`src/rtl/mem_port_arbiter.sv`:
```
// Round-robin arbiter folding NUM_PORTS req/ack master channels onto one downstream memory port.
// Define MEM_ARB_TIMEOUT_EN to add a watchdog that ends stalled accesses with an m_err pulse.
module mem_port_arbiter #(
  parameter int unsigned DATA_WIDTH     = 32,
  parameter int unsigned ADDR_WIDTH     = 32,
  parameter int unsigned NUM_PORTS      = 2,
  parameter int unsigned TIMEOUT_CYCLES = 64
) (
  input  logic                              clk,
  input  logic                              rst,
  input  logic [NUM_PORTS-1:0]              m_req,
  input  logic [NUM_PORTS-1:0]              m_we,
  input  logic [NUM_PORTS*ADDR_WIDTH-1:0]   m_addr,
  input  logic [NUM_PORTS*DATA_WIDTH-1:0]   m_wdata,
  input  logic [NUM_PORTS*DATA_WIDTH/8-1:0] m_wmask,
  output logic [NUM_PORTS-1:0]              m_ack,
  output logic [NUM_PORTS-1:0]              m_err,
  output logic [DATA_WIDTH-1:0]             m_rdata,
  output logic                              s_req,
  output logic                              s_we,
  output logic [ADDR_WIDTH-1:0]             s_addr,
  output logic [DATA_WIDTH-1:0]             s_wdata,
  output logic [DATA_WIDTH/8-1:0]           s_wmask,
  input  logic                              s_ack,
  input  logic [DATA_WIDTH-1:0]             s_rdata
);

  localparam int unsigned PW = (NUM_PORTS > 1) ? $clog2(NUM_PORTS) : 1;
  localparam int unsigned MW = DATA_WIDTH / 8;

  if (NUM_PORTS < 1 || NUM_PORTS > 8 || TIMEOUT_CYCLES < 1 || (DATA_WIDTH % 8) != 0)
  begin : gen_bad_cfg
    $error("mem_port_arbiter: unsupported parameter set");
  end

  typedef enum logic [1:0] {StIdle, StIssue, StResp} state_e;

  state_e                state_q, state_d;
  logic [PW-1:0]         grant_q, grant_d;
  logic [PW-1:0]         rr_ptr_q, rr_ptr_d;
  logic                  we_q, we_d;
  logic [ADDR_WIDTH-1:0] addr_q, addr_d;
  logic [DATA_WIDTH-1:0] wdata_q, wdata_d;
  logic [MW-1:0]         wmask_q, wmask_d;
  logic [DATA_WIDTH-1:0] rdata_q, rdata_d;

  logic                  pick_valid;
  logic [PW-1:0]         pick_idx;
  logic [PW-1:0]         cand;

  logic [ADDR_WIDTH-1:0] addr_arr  [NUM_PORTS];
  logic [DATA_WIDTH-1:0] wdata_arr [NUM_PORTS];
  logic [MW-1:0]         wmask_arr [NUM_PORTS];

  for (genvar g = 0; g < NUM_PORTS; g++) begin : gen_unpack
    assign addr_arr[g]  = m_addr[g*ADDR_WIDTH +: ADDR_WIDTH];
    assign wdata_arr[g] = m_wdata[g*DATA_WIDTH +: DATA_WIDTH];
    assign wmask_arr[g] = m_wmask[g*MW +: MW];
  end

`ifdef MEM_ARB_TIMEOUT_EN
  localparam int unsigned CW = (TIMEOUT_CYCLES > 1) ? $clog2(TIMEOUT_CYCLES) : 1;
  logic [CW-1:0] cnt_q, cnt_d;
  logic          err_q, err_d;
`endif

  // First requester after the last winner, wrapping around.
  always_comb begin
    pick_valid = 1'b0;
    pick_idx   = '0;
    cand       = '0;
    for (int i = 1; i <= int'(NUM_PORTS); i++) begin
      cand = PW'((int'(rr_ptr_q) + i) % int'(NUM_PORTS));
      if (!pick_valid && m_req[cand]) begin
        pick_valid = 1'b1;
        pick_idx   = cand;
      end
    end
  end

  always_comb begin
    state_d  = state_q;
    grant_d  = grant_q;
    rr_ptr_d = rr_ptr_q;
    we_d     = we_q;
    addr_d   = addr_q;
    wdata_d  = wdata_q;
    wmask_d  = wmask_q;
    rdata_d  = rdata_q;
`ifdef MEM_ARB_TIMEOUT_EN
    cnt_d    = cnt_q;
    err_d    = err_q;
`endif
    unique case (state_q)
      StIdle: begin
        if (pick_valid) begin
          state_d  = StIssue;
          grant_d  = pick_idx;
          rr_ptr_d = pick_idx;
          we_d     = m_we[pick_idx];
          addr_d   = addr_arr[pick_idx];
          wdata_d  = wdata_arr[pick_idx];
          wmask_d  = wmask_arr[pick_idx];
`ifdef MEM_ARB_TIMEOUT_EN
          cnt_d    = '0;
          err_d    = 1'b0;
`endif
        end
      end
      StIssue: begin
        if (s_ack) begin
          rdata_d = s_rdata;
          state_d = StResp;
`ifdef MEM_ARB_TIMEOUT_EN
        end else if (cnt_q == CW'(TIMEOUT_CYCLES - 1)) begin
          rdata_d = '0;
          err_d   = 1'b1;
          state_d = StResp;
        end else begin
          cnt_d = cnt_q + 1'b1;
`endif
        end
      end
      StResp:  state_d = StIdle;
      default: state_d = StIdle;
    endcase
  end

  always_ff @(posedge clk) begin
    if (rst) begin
      state_q  <= StIdle;
      grant_q  <= '0;
      rr_ptr_q <= PW'(NUM_PORTS - 1);
      we_q     <= 1'b0;
      addr_q   <= '0;
      wdata_q  <= '0;
      wmask_q  <= '0;
      rdata_q  <= '0;
`ifdef MEM_ARB_TIMEOUT_EN
      cnt_q    <= '0;
      err_q    <= 1'b0;
`endif
    end else begin
      state_q  <= state_d;
      grant_q  <= grant_d;
      rr_ptr_q <= rr_ptr_d;
      we_q     <= we_d;
      addr_q   <= addr_d;
      wdata_q  <= wdata_d;
      wmask_q  <= wmask_d;
      rdata_q  <= rdata_d;
`ifdef MEM_ARB_TIMEOUT_EN
      cnt_q    <= cnt_d;
      err_q    <= err_d;
`endif
    end
  end

  always_comb begin
    m_ack = '0;
    m_err = '0;
    if (state_q == StResp) begin
      m_ack[grant_q] = 1'b1;
`ifdef MEM_ARB_TIMEOUT_EN
      m_err[grant_q] = err_q;
`endif
    end
  end

  assign s_req   = (state_q == StIssue);
  assign s_we    = we_q;
  assign s_addr  = addr_q;
  assign s_wdata = wdata_q;
  assign s_wmask = wmask_q;
  assign m_rdata = rdata_q;

endmodule

```
`config.mk`:
```
export PLATFORM = ihp-sg13g2
export DESIGN_NAME = mem_port_arbiter
export DESIGN_NICKNAME = d
export VERILOG_FILES = /design/src/rtl/mem_port_arbiter.sv
export SDC_FILE = /design/constraint.sdc
export NUM_CORES = 1
export LEC_CHECK = 0
export BUFFER_PORTS_ARGS = -buffer_cell sg13g2_buf_2
export CORE_MARGIN = 18
export CORE_UTILIZATION = 40
export CTS_BUF_LIST = sg13g2_buf_4 sg13g2_buf_8 sg13g2_buf_16
export CTS_CLUSTER_DIAMETER = 100
export DETAILED_ROUTE_END_ITERATION = 8
export HOLD_SLACK_MARGIN = 0.1
export PLACE_DENSITY = 0.73
export SLEW_MARGIN = 20
export SYNTH_ARGS = -nofsm -noshare
export SYNTH_HDL_FRONTEND = slang
export SYNTH_SLANG_ARGS = --single-unit
```
`constraint.sdc`:
```
create_clock -name clk -period 0.8 [get_ports clk]
set_input_delay 0.04 -clock clk [delete_from_list [all_inputs] [get_ports clk]]
set_output_delay 0.04 -clock clk [all_outputs]
set_load 0.005 [all_outputs]
```
Word level (Yosys, flattened, before mapping)

Cells that the tools add are included.
W data, S select, Z words.

Output and inout port bits: 106
Logic and storage cells: 53
Bits of input ports: 175
Register bits: 105

$lt $le $gt $ge: 6
Bitwise operators: 1
Reductions and logical operators: 7
Equal/unequal tests: 4
$add $sub $neg: 2
Multiplexer cells: 25

Operators with widths:

| cell                  | number |
|---|---|
| $mux W32              | 6 |
| $mux W4               | 3 |
| $mux W1               | 11 |
| $lt A1 B2 Y1 const B  | 4 |
| $mux W2               | 3 |
| $reduce_and A2 Y1     | 3 |
| $pmux W2 S2           | 1 |
| $add A1 B1 Y1 const B | 2 |
| $eq A2 B1 Y1 const B  | 1 |
| $eq A2 B2 Y1 const B  | 1 |
| $ge A2 B2 Y1 const B  | 1 |
| $logic_and A1 B1 Y1   | 2 |
| $logic_not A2 Y1      | 1 |
| $ne A2 B1 Y1 const B  | 1 |
| $ne A2 B2 Y1 const B  | 1 |
| $not A1 Y2            | 1 |
| $demux W1 S1          | 1 |
| $ge A1 B1 Y1 const B  | 1 |
| $logic_not A1 Y1      | 1 |

Depth between registers and ports, before layout

Gate-level depths: netlist of run 1.

Depth in word-level cells: 11
Mapped depth: 6
Gate-level depth less buffers: 3

Worst setup path after synthesis of run 1

OpenSTA, ideal clock, no wires.

Kind: flip-flop to flip-flop
Start: register state_q[0]
End: register wdata_q[18], in the netlist s_wdata[18]
Buffers on the path: 2
Required time: 0.661 ns
Data arrival time: 0.675 ns
Clock period less this slack: 0.813 ns
Library setup time: 0.139 ns
Slack: -0.013 ns
Cell stages (with the launch flop): 6
Cells stage by stage: dfrbpq_1 or2_1 buf_4 buf_2 a221oi_1 a221oi_1

Longest elaborated chain between the ends: 2

RTL lines:

| item                               | line | RTL |
|---|---|---|
| start: declaration                 | 38   | `state_e state_q, state_d;` |
| start signal: assignment           | 131  | `state_q <= StIdle;` |
| start signal: assignment           | 144  | `state_q <= state_d;` |
| $logic_not A2 Y1                   | 94   | `unique case (state_q)` |
| $reduce_and A2 Y1 (no source line) | -    |  |
| end signal: assignment             | 149  | `wdata_q <= wdata_d;` |
| end: declaration                   | 43   | `logic [DATA_WIDTH-1:0] wdata_q, wdata_d;` |

Every way passes these cells.
A chain may end at the register's enable or synchronous reset.

Worst setup path in the final report of run 1

Start: register state_q[1]
End: register addr_q[19], in the netlist s_addr[19]

Longest elaborated chain between the ends: 2

RTL lines:

| item                               | line | RTL |
|---|---|---|
| $logic_not A2 Y1                   | 94   |  |
| $reduce_and A2 Y1 (no source line) | -    |  |
| end signal: assignment             | 148  | `addr_q <= addr_d;` |
| end: declaration                   | 42   | `logic [ADDR_WIDTH-1:0] addr_q, addr_d;` |

Every way passes these cells.

==> flow_summary.yaml, run 1 <==
status:
  status: "finished with violations"
  violations: "fanout limit, setup timing"
power_and_ir_drop:
  ir_drop_mv: 23.1
  power.total_mw: 15.9
  p_per_area_mw_per_mm2: 822
  p_leak_nw: 704
layout:
  nets: 1494
  diodes: 0
  fillCellCount: 1104
  finish.utilization_pct: 71.7
  drive_above_1_share_pct: 31.9
  final-seq-area_mm2: 0.00515
  multiInputGateArea_mm2: 0.00428
  area_growth_pct: 74.0
  final_area_mm2: 0.0194
setup_path:
  cp-start-kind: "flop"
  crit_arrival_ns: 1.13
  path_class: "reg -> reg"
  crit_required_ns: 0.96
  crit_fanout: 8
  endpoint_kind: "flop"
worst_hold_path:
  hold_class: "in -> reg"
sta:
  drv_fanout: 1
  skew_ns: 0.00450
  final_max_slew_viol_count: 0
  fin_ws_ns: -0.172
  grt_setup_unrepaired: "true"
  whs_ns: 0.105
  max_slew_margin_pct: 91.7
  fmax_mhz: 1030
  finalHoldViolations: 0
  worstMarginPinSlew_ns: 0.207
  min_period_ns: 0.972
  tns_ns: -10.27
  post-route-period-util_pct: 121
  setup_viol: 107
detailed_routing:
  wl_um: 39400
  post-route-drc-count: 0
  first_pass_iters: 5
  first_iter_violations: 735
  viasPerCell: 5.95
  wl_per_cell_um: 29.7
  vias: 7879
  ant_nets: 0
logic_synthesis:
  netlist_instances: 660
  avgSynthCellArea_um2: 16.9
  synth_cell_type_count: 24
  synth_simple_gate_area_share_pct: 11.6
  muxShareOfSynthArea_pct: 0
  synth_seq_area_share_pct: 46.1
  yosys_warnings: 1
  synth_area_mm2: 0.0112
  synth_xor_area_share_pct: 0
  ys_seq_elements: 105
  synth_comb_area_leader: "compound AO/OA/AOI/OAI gates"
  synth_compound_area_share_pct: 26.6
place:
  io_buffers: 278
  gp_congestion: 0.580
  placed_cell_area_mm2: 0.0153
  hpwl_um: 25900
clock_tree:
  root_buffer: "buf_8"
  htreeDepth: 4
  cts_num_sinks: 105
  insertion_delay_ns: 0.30
  cts_tree: "done"
  clk_pin_slew_ns: 0.03
  cts_max_path_buffers: 2
  cts_inserted_buffers: 17
global_route:
  grt_pass1_vias: 7756
  grt-ovfl-total: 0
  grtUsageTotal_pct: 12.4
  grt_first_pass_wirelength_um: 57800
  antenna_found_initial: 0
  grt_max_degree: 17
die:
  core_mm2: 0.0271
  well_tap_count: 0
  die_w_um: 203
  die_h_um: 203
  floorplan.initialDensity_pct: 41.2
  die_area_mm2: 0.0412
  pin_count: 281
  std_cell_rows: 43
run:
  max_cap_viol_count: 0
## area by class of cell
cell class	count	area share, %
clock inverters	7	0.196
repair buffers	623	41.3
inverters	73	2.07
flip-flops and latches	105	26.5
multi-input cells	392	22.1
tie cells	107	4.00
clock buffers	17	3.86
## final timing paths
path                            startpoint                        to  slack (ns)  cells past startpoint
setup reg to reg   state_q[1]$_SDFFE_PP0P_   s_addr[19]$_SDFFE_PP0P_       -0.17                      5
hold reg to reg   m_rdata[14]$_SDFFE_PP0P_  m_rdata[14]$_SDFFE_PP0P_        0.30                      2
hold / removal                 m_wdata[55]  s_wdata[23]$_SDFFE_PP0P_        0.10                      4
setup / recovery   state_q[1]$_SDFFE_PP0P_   s_addr[19]$_SDFFE_PP0P_       -0.17                      5
## routing by layer
| metal | GRT usage, % | routed length, um |
|---|---|---|
| Metal5 | 0 | 113 |
| Metal2 | 32.0 | 19900 |
| Metal3 | 18.2 | 16200 |
| Metal4 | 1.17 | 3170 |
## flip-flops by register name, indices dropped and copies added, names as in the netlist
register	cells
grant_q	1
m_rdata	32
rr_ptr_q	1
s_addr	32
s_wdata	32
s_we	1
s_wmask	4
state_q	2
## critical path, stage by stage (launching register included)
cell and delay [ns]:
dfrbpq_2 0.19, or2_1 0.16, buf_8 0.12, buf_16 0.08, a221oi_1 0.14, a221oi_1 0.14
## logic make-up after synthesis
kind of cell / Yosys count
flip-flops: 105
AO/OA/AOI/OAI: 244
buffers and inverters: 161
other: 2
AND/OR/NAND/NOR: 148
## synth_stat cells (all sizes together)
cell type	number	area (um2)
a21oi	35	318
nand3	33	299
inv	73	399
nor3	2	18.1
tielo	1	7.26
and2	70	635
nand3b	1	12.7
nor2b	2	18.1
buf	88	1340
dfrbpq	105	5140
or2	1	9.07
o21ai	71	644
a221oi	138	2000
tiehi	1	7.26
nor2	3	29.0
nand2	34	247
nand2b	2	23.6
## through the flow
stage	setup WS [ns]	std cells
final	-0.172	1324
after global placement	-0.120	1124
after global routing	-0.203	1324
after floorplan	-0.00278	765
after detailed placement	-0.158	1124
after CTS	-0.166	1322
## power by group
part / switching, mW / internal, mW
logic: 1.46 / 1.99
registers: 0.167 / 7.69
clock network: 1.61 / 3.02
## placed cells by master (no fill, tap or decap)
master         count
a21oi_1           35
a221oi_1         138
and2_1            69
and2_2             1
buf_1             62
buf_16            22
buf_2            302
buf_4             21
buf_8             64
dfrbpq_1         102
dfrbpq_2           3
dlygate4sd2_1      1
dlygate4sd3_1    168
inv_1             78
inv_2              2
nand2_1           33
nand2_2            1
nand2b_1           1
nand2b_2           1
nand3_1           33
nand3b_1           1
nor2_1             1
nor2_2             2
nor2b_1            1
nor2b_2            1
nor3_2             2
o21ai_1           71
or2_1              1
tiehi            105
tielo              2
## what timing repair did
action | in CTS | in global routing
setup endpoints to repair | 106 | 108
pin swaps | 64 | 47
hold buffers | 169 | 0
resized for setup | 36 | 18
setup buffers | 5 | 3
endpoints found under the hold margin | 101 | 0
Power figures use the tool's default switching activity.
==> run 2: changes to the inputs <==
- PLACE_DENSITY: 0.73 -> 0.7
==> run 2 against run 1 <==
The flow still finishes with violations (fanout limit, setup timing). Routed wire length grew 5.8%. Combinational power grew 5%. Register-to-register slack is essentially flat. Clock skew grew 0.0024 ns. Sequential power is essentially flat. Sequential cell count is the same. Sequential share of layout area shrank 0.56 points. Critical path type unchanged. Largest cell class unchanged.
==> flow_summary.yaml, run 2 (synthesis results as in run 1) <==
clock_tree:
  cts_tree: "done"
  cts_inserted_buffers: 17
  cts_num_sinks: 105
  insertion_delay_ns: 0.31
  clk_pin_slew_ns: 0.03
  cts_max_path_buffers: 2
  htreeDepth: 4
  root_buffer: "buf_8"
die:
  die_h_um: 203
  floorplan.initialDensity_pct: 41.2
  well_tap_count: 0
  die_area_mm2: 0.0412
  die_w_um: 203
  std_cell_rows: 43
  core_mm2: 0.0271
  pin_count: 281
layout:
  diodes: 0
  final_cell_mix: "buf_2 (301), dlygate4sd3_1 (172), a221oi_1 (138), tiehi (105), dfrbpq_1 (102)"
  stdcell_count: 1336
  drive_above_1_share_pct: 32.8
  area_growth_pct: 77.8
  final_area_mm2: 0.0198
  nets: 1498
  final_common_cell: "buf_2"
power_and_ir_drop:
  p_seq_share_pct: 48.5
  power.total_mw: 16.2
  p_per_area_mw_per_mm2: 820
  p_leak_nw: 692
  cell_internal_pwr_mw: 12.9
  power_switching_mw: 3.37
  ir_drop_mv: 10.6
  p_comb_share_pct: 22.4
  clkPwrFrac_pct: 29.2
  switching_share_pct: 20.8
global_route:
  grt-ovfl-total: 0
  grt_pass1_vias: 7967
  grtUsageTotal_pct: 12.9
  antenna_found_initial: 0
  grt_max_degree: 17
  grt_first_pass_wirelength_um: 59900
worst_hold_path:
  hold_depth: 4
  hold_start: "rst"
  hold_class: "in -> reg"
setup_path:
  crit_arrival_ns: 1.12
  cpMaxStageDelayCell: "dfrbpq_2"
  endpoint_kind: "flop"
  crit_fanout: 7
  crit_required_ns: 0.95
  startpoint: "state_q[1]$_SDFFE_PP0P_"
  timing.rr.start: "state_q[1]$_SDFFE_PP0P_"
  reg2reg_depth: 7
  cp-start-kind: "flop"
  path_common_cell: "buf_8"
  path_class: "reg -> reg"
  cpPeakStageDelay_ns: 0.20
  cp_cell_sequence: "buf_8, nor2b_2, buf_2, buf_8, buf_8, nand3_1, a21oi_1"
run:
  max_cap_viol_count: 0
detailed_routing:
  wl_um: 41600
  route.metal4.wl_um: 3690
  first_pass_iters: 5
  first_iter_violations: 640
  metal2_length_um: 21200
  wl_per_cell_um: 31.2
  post-route-drc-count: 0
  vias: 7971
  ant_nets: 0
  viasPerCell: 5.97
  metal3WireLength_um: 16800
status:
  violations: "fanout limit, setup timing"
  status: "finished with violations"
sta:
  worstMarginPinSlew_ns: 0.219
  grt_setup_unrepaired: "true"
  fmax_mhz: 1030
  min_period_ns: 0.972
  post-route-period-util_pct: 121
  drv_fanout: 1
  max_slew_margin_pct: 91.3
  whs_ns: 0.120
  skew_ns: 0.00692
  setup_viol: 107
  tns_ns: -10.46
  finalHoldViolations: 0
  final_max_slew_viol_count: 0
  fin_ws_ns: -0.172
place:
  hpwl_um: 25800
  placed_cell_area_mm2: 0.0151
  dp_cells: 1115
  io_buffers: 278
  gp_congestion: 0.583
-- run 2: per-layer routing --
layer	GRT usage, %	up-vias	share of wire (%)
Metal1	-	3751	-
Metal2	33.4	3734	51
Metal3	18.5	482	40
Metal4	1.60	4	8.9
Metal5	0	-	0.017
-- run 2: power by group through the flow --
stage / Sequential (mW) / Combinational (mW) / Clock, mW
2_1_floorplan: 7.89 / 1.39 / 0
3_3_place_gp: 7.91 / 2.42 / 0
3_5_place_dp: 7.92 / 2.45 / 0
4_1_cts: 7.86 / 3.28 / 4.76
5_1_grt: 7.90 / 3.88 / 5.01
6_report: 7.87 / 3.63 / 4.74
-- run 2: critical path: cells and delay by family (launching register included) --
kind	cells	cell delay, ns
AOI/OAI and AO/OA	1	0.15
and+or+nand+nor	2	0.15
DFF	1	0.20
buffers and inverters	4	0.32
-- run 2: area by class of cell --
type / count / area, um2
clock inverters: 15 / 81.6
fillers: 1058 / 7250
flip-flops and latches: 105 / 5150
tie cells: 107 / 777
inverters: 73 / 405
repair buffers: 627 / 8330
multi-input cells: 392 / 4340
clock buffers: 17 / 749
-- run 2: path summary, 6_finish.rpt --
check | slack [ns] | endpoint
hold reg to reg | 0.29 | m_rdata[14]$_SDFFE_PP0P_
setup reg to reg | -0.17 | m_rdata[3]$_SDFFE_PP0P_
setup / recovery | -0.17 | m_rdata[3]$_SDFFE_PP0P_
hold / removal | 0.12 | s_addr[15]$_SDFFE_PP0P_
-- run 2: timing repair --
action	in CTS	in global routing
hold buffers	170	2
hold endpoints to repair	102	2
pin swaps	79	68
gates resized for setup	70	37
endpoints found under the setup margin	108	108
setup buffers	11	7
-- run 2: stage by stage --
| stage | worst slack (ns) | util (%) |
|---|---|---|
| 2_1_floorplan | -0.00278 | - |
| 3_3_place_gp | -0.193 | 55.8 |
| 3_5_place_dp | -0.214 | 55.9 |
| 4_1_cts | -0.125 | 71.5 |
| 5_1_grt | -0.200 | 73.2 |
| 6_report | -0.172 | 73.2 |
==> run 3: changes to the inputs <==
- RECOVER_POWER: default -> 50
==> run 3 against run 2 <==
The run still ends with fanout limit, setup timing unresolved. Clock skew grew 0.00061 ns. Sequential power is essentially flat. Hold slack lost 0.00091 ns. Critical path depth is the same. Routed wire length shrank 0.27%. Cell area shrank 0.46%. Clock-buffer cell count is the same. Final cell count is the same. Clock power is essentially flat. Sequential cell count is the same. Critical path type unchanged. Critical endpoint unchanged. Largest cell class unchanged. Largest power group unchanged.
==> flow_summary.yaml, run 3 (synthesis results as in run 1) <==
status:
  status: "finished with violations"
  violations: "fanout limit, setup timing"
sta:
  grt_setup_unrepaired: "true"
  finalHoldViolations: 0
  setup_viol: 106
  fin_ws_ns: -0.174
  final_max_slew_viol_count: 0
  skew_ns: 0.00752
  tns_ns: -10.37
  worstMarginPinSlew_ns: 0.219
  min_period_ns: 0.974
  max_slew_margin_pct: 91.3
  post-route-period-util_pct: 122
  drv_fanout: 1
  fmax_mhz: 1030
detailed_routing:
  first_pass_iters: 5
  vias: 7967
  route.metal4.wl_um: 3800
  post-route-drc-count: 0
  wl_per_cell_um: 31.1
  metal2_length_um: 21000
  metal3WireLength_um: 16700
  viasPerCell: 5.96
  highest_layer: "Metal5"
  ant_nets: 0
  first_iter_violations: 641
  wl_um: 41500
layout:
  final_common_cell: "buf_2"
  drive_above_1_share_pct: 29.0
  area_growth_pct: 77.0
  final_cell_mix: "buf_2 (251), dlygate4sd3_1 (172), a221oi_1 (138), buf_1 (110), tiehi (105)"
  nets: 1498
  diodes: 0
  final_area_mm2: 0.0197
  final-seq-area_mm2: 0.00515
  fillCellCount: 1090
  multiInputGateArea_mm2: 0.00434
place:
  dp_slack_ns: -0.214
  placed_cell_area_mm2: 0.0151
  io_buffers: 278
  hpwl_um: 25800
  gp_congestion: 0.583
run:
  max_cap_viol_count: 0
power_and_ir_drop:
  ir_drop_mv: 10.7
  p_per_area_mw_per_mm2: 821
  p_leak_nw: 690
setup_path:
  crit_required_ns: 0.95
  timing.rr.start: "state_q[1]$_SDFFE_PP0P_"
  reg2reg_setup_slack_ns: -0.17
  crit_arrival_ns: 1.13
  crit_fanout: 7
  cp-start-kind: "flop"
  path_class: "reg -> reg"
  reg2reg_depth: 7
  endpoint_kind: "flop"
  r2r_end: "m_rdata[3]$_SDFFE_PP0P_"
clock_tree:
  clk_pin_slew_ns: 0.03
  root_buffer: "buf_8"
  cts_tree: "done"
  insertion_delay_ns: 0.31
  cts_inserted_buffers: 17
  cts_max_path_buffers: 2
  htreeDepth: 4
  cts_num_sinks: 105
die:
  floorplan.initialDensity_pct: 41.2
  die_h_um: 203
  die_w_um: 203
  well_tap_count: 0
  core_mm2: 0.0271
  pin_count: 281
  std_cell_rows: 43
  die_area_mm2: 0.0412
global_route:
  grt_max_degree: 17
  grt_pass1_vias: 7967
  antenna_found_initial: 0
  grtUsageTotal_pct: 12.9
  grt-ovfl-total: 0
  grt_first_pass_wirelength_um: 59900
worst_hold_path:
  hold_path_end: "s_wdata[25]$_SDFFE_PP0P_"
  hold_class: "in -> reg"
  hold_depth: 4
  hold_start: "m_wdata[57]"
## run 3: area by class of cell
type,count,share of cell area (%)
Tie cell,107,3.93
Timing Repair Buffer,627,41.7
Clock buffer,17,3.80
Sequential cell,105,26.1
Clock inverter,15,0.414
Inverter,73,2.05
Multi-Input combinational cell,392,22.0
## run 3: per-layer routing
metal / vias up / track usage [%]
Metal1: 3751 / -
Metal3: 489 / 18.5
Metal5: - / 0
Metal4: 4 / 1.60
Metal2: 3723 / 33.4
## run 3: worst max-delay path by stage
| stage | startpoint | to | slack, ns | depth (start not counted) |
|---|---|---|---|---|
| final | state_q[1]$_SDFFE_PP0P_ | m_rdata[3]$_SDFFE_PP0P_ | -0.17 | 7 |
| after global routing | state_q[1]$_SDFFE_PP0P_ | s_wdata[18]$_SDFFE_PP0P_ | -0.20 | 5 |
| after CTS | state_q[1]$_SDFFE_PP0P_ | s_wdata[18]$_SDFFE_PP0P_ | -0.13 | 5 |
| after detailed placement | rst | s_addr[10]$_SDFFE_PP0P_ | -0.21 | 6 |
| after global placement | state_q[1]$_SDFFE_PP0P_ | s_addr[23]$_SDFFE_PP0P_ | -0.19 | 5 |
| after floorplan | state_q[1]$_SDFFE_PP0P_ | s_wdata[18]$_SDFFE_PP0P_ | -0.003 | 5 |
## run 3: what timing repair did
| action | 4_1_cts | 5_1_grt |
|---|---|---|
| hold endpoints to repair | 102 | 2 |
| setup buffers | 11 | 7 |
| endpoints found under the setup margin | 108 | 108 |
| hold buffers | 170 | 2 |
| gates resized for setup | 70 | 37 |
| pin swaps | 79 | 68 |
## run 3: where the power goes
group / internal (mW) / switching, mW / total (mW)
Combinational: 2.08 / 1.50 / 3.58
Sequential: 7.69 / 0.177 / 7.87
Clock: 3.05 / 1.70 / 4.75
Total: 12.8 / 3.38 / 16.2
## run 3: critical path: stages, from the launching register on
cell      delay, ns
dfrbpq_2       0.20
buf_8          0.08
nor2b_2        0.07
buf_2          0.09
buf_8          0.08
buf_8          0.07
nand3_1        0.08
a21oi_1        0.15
## run 3: per-stage QoR
| step | total power, mW | utilization (%) | hold slack, ns | std cells |
|---|---|---|---|---|
| 2_1_floorplan | 9.28 | - | 0.149 | 765 |
| 3_3_place_gp | 10.3 | 55.8 | 0.214 | 1113 |
| 3_5_place_dp | 10.4 | 55.9 | 0.218 | 1115 |
| 4_1_cts | 15.9 | 71.5 | 0.101 | 1328 |
| 5_1_grt | 16.7 | 72.9 | 0.137 | 1336 |
| 6_report | 16.2 | 72.9 | 0.119 | 1336 |
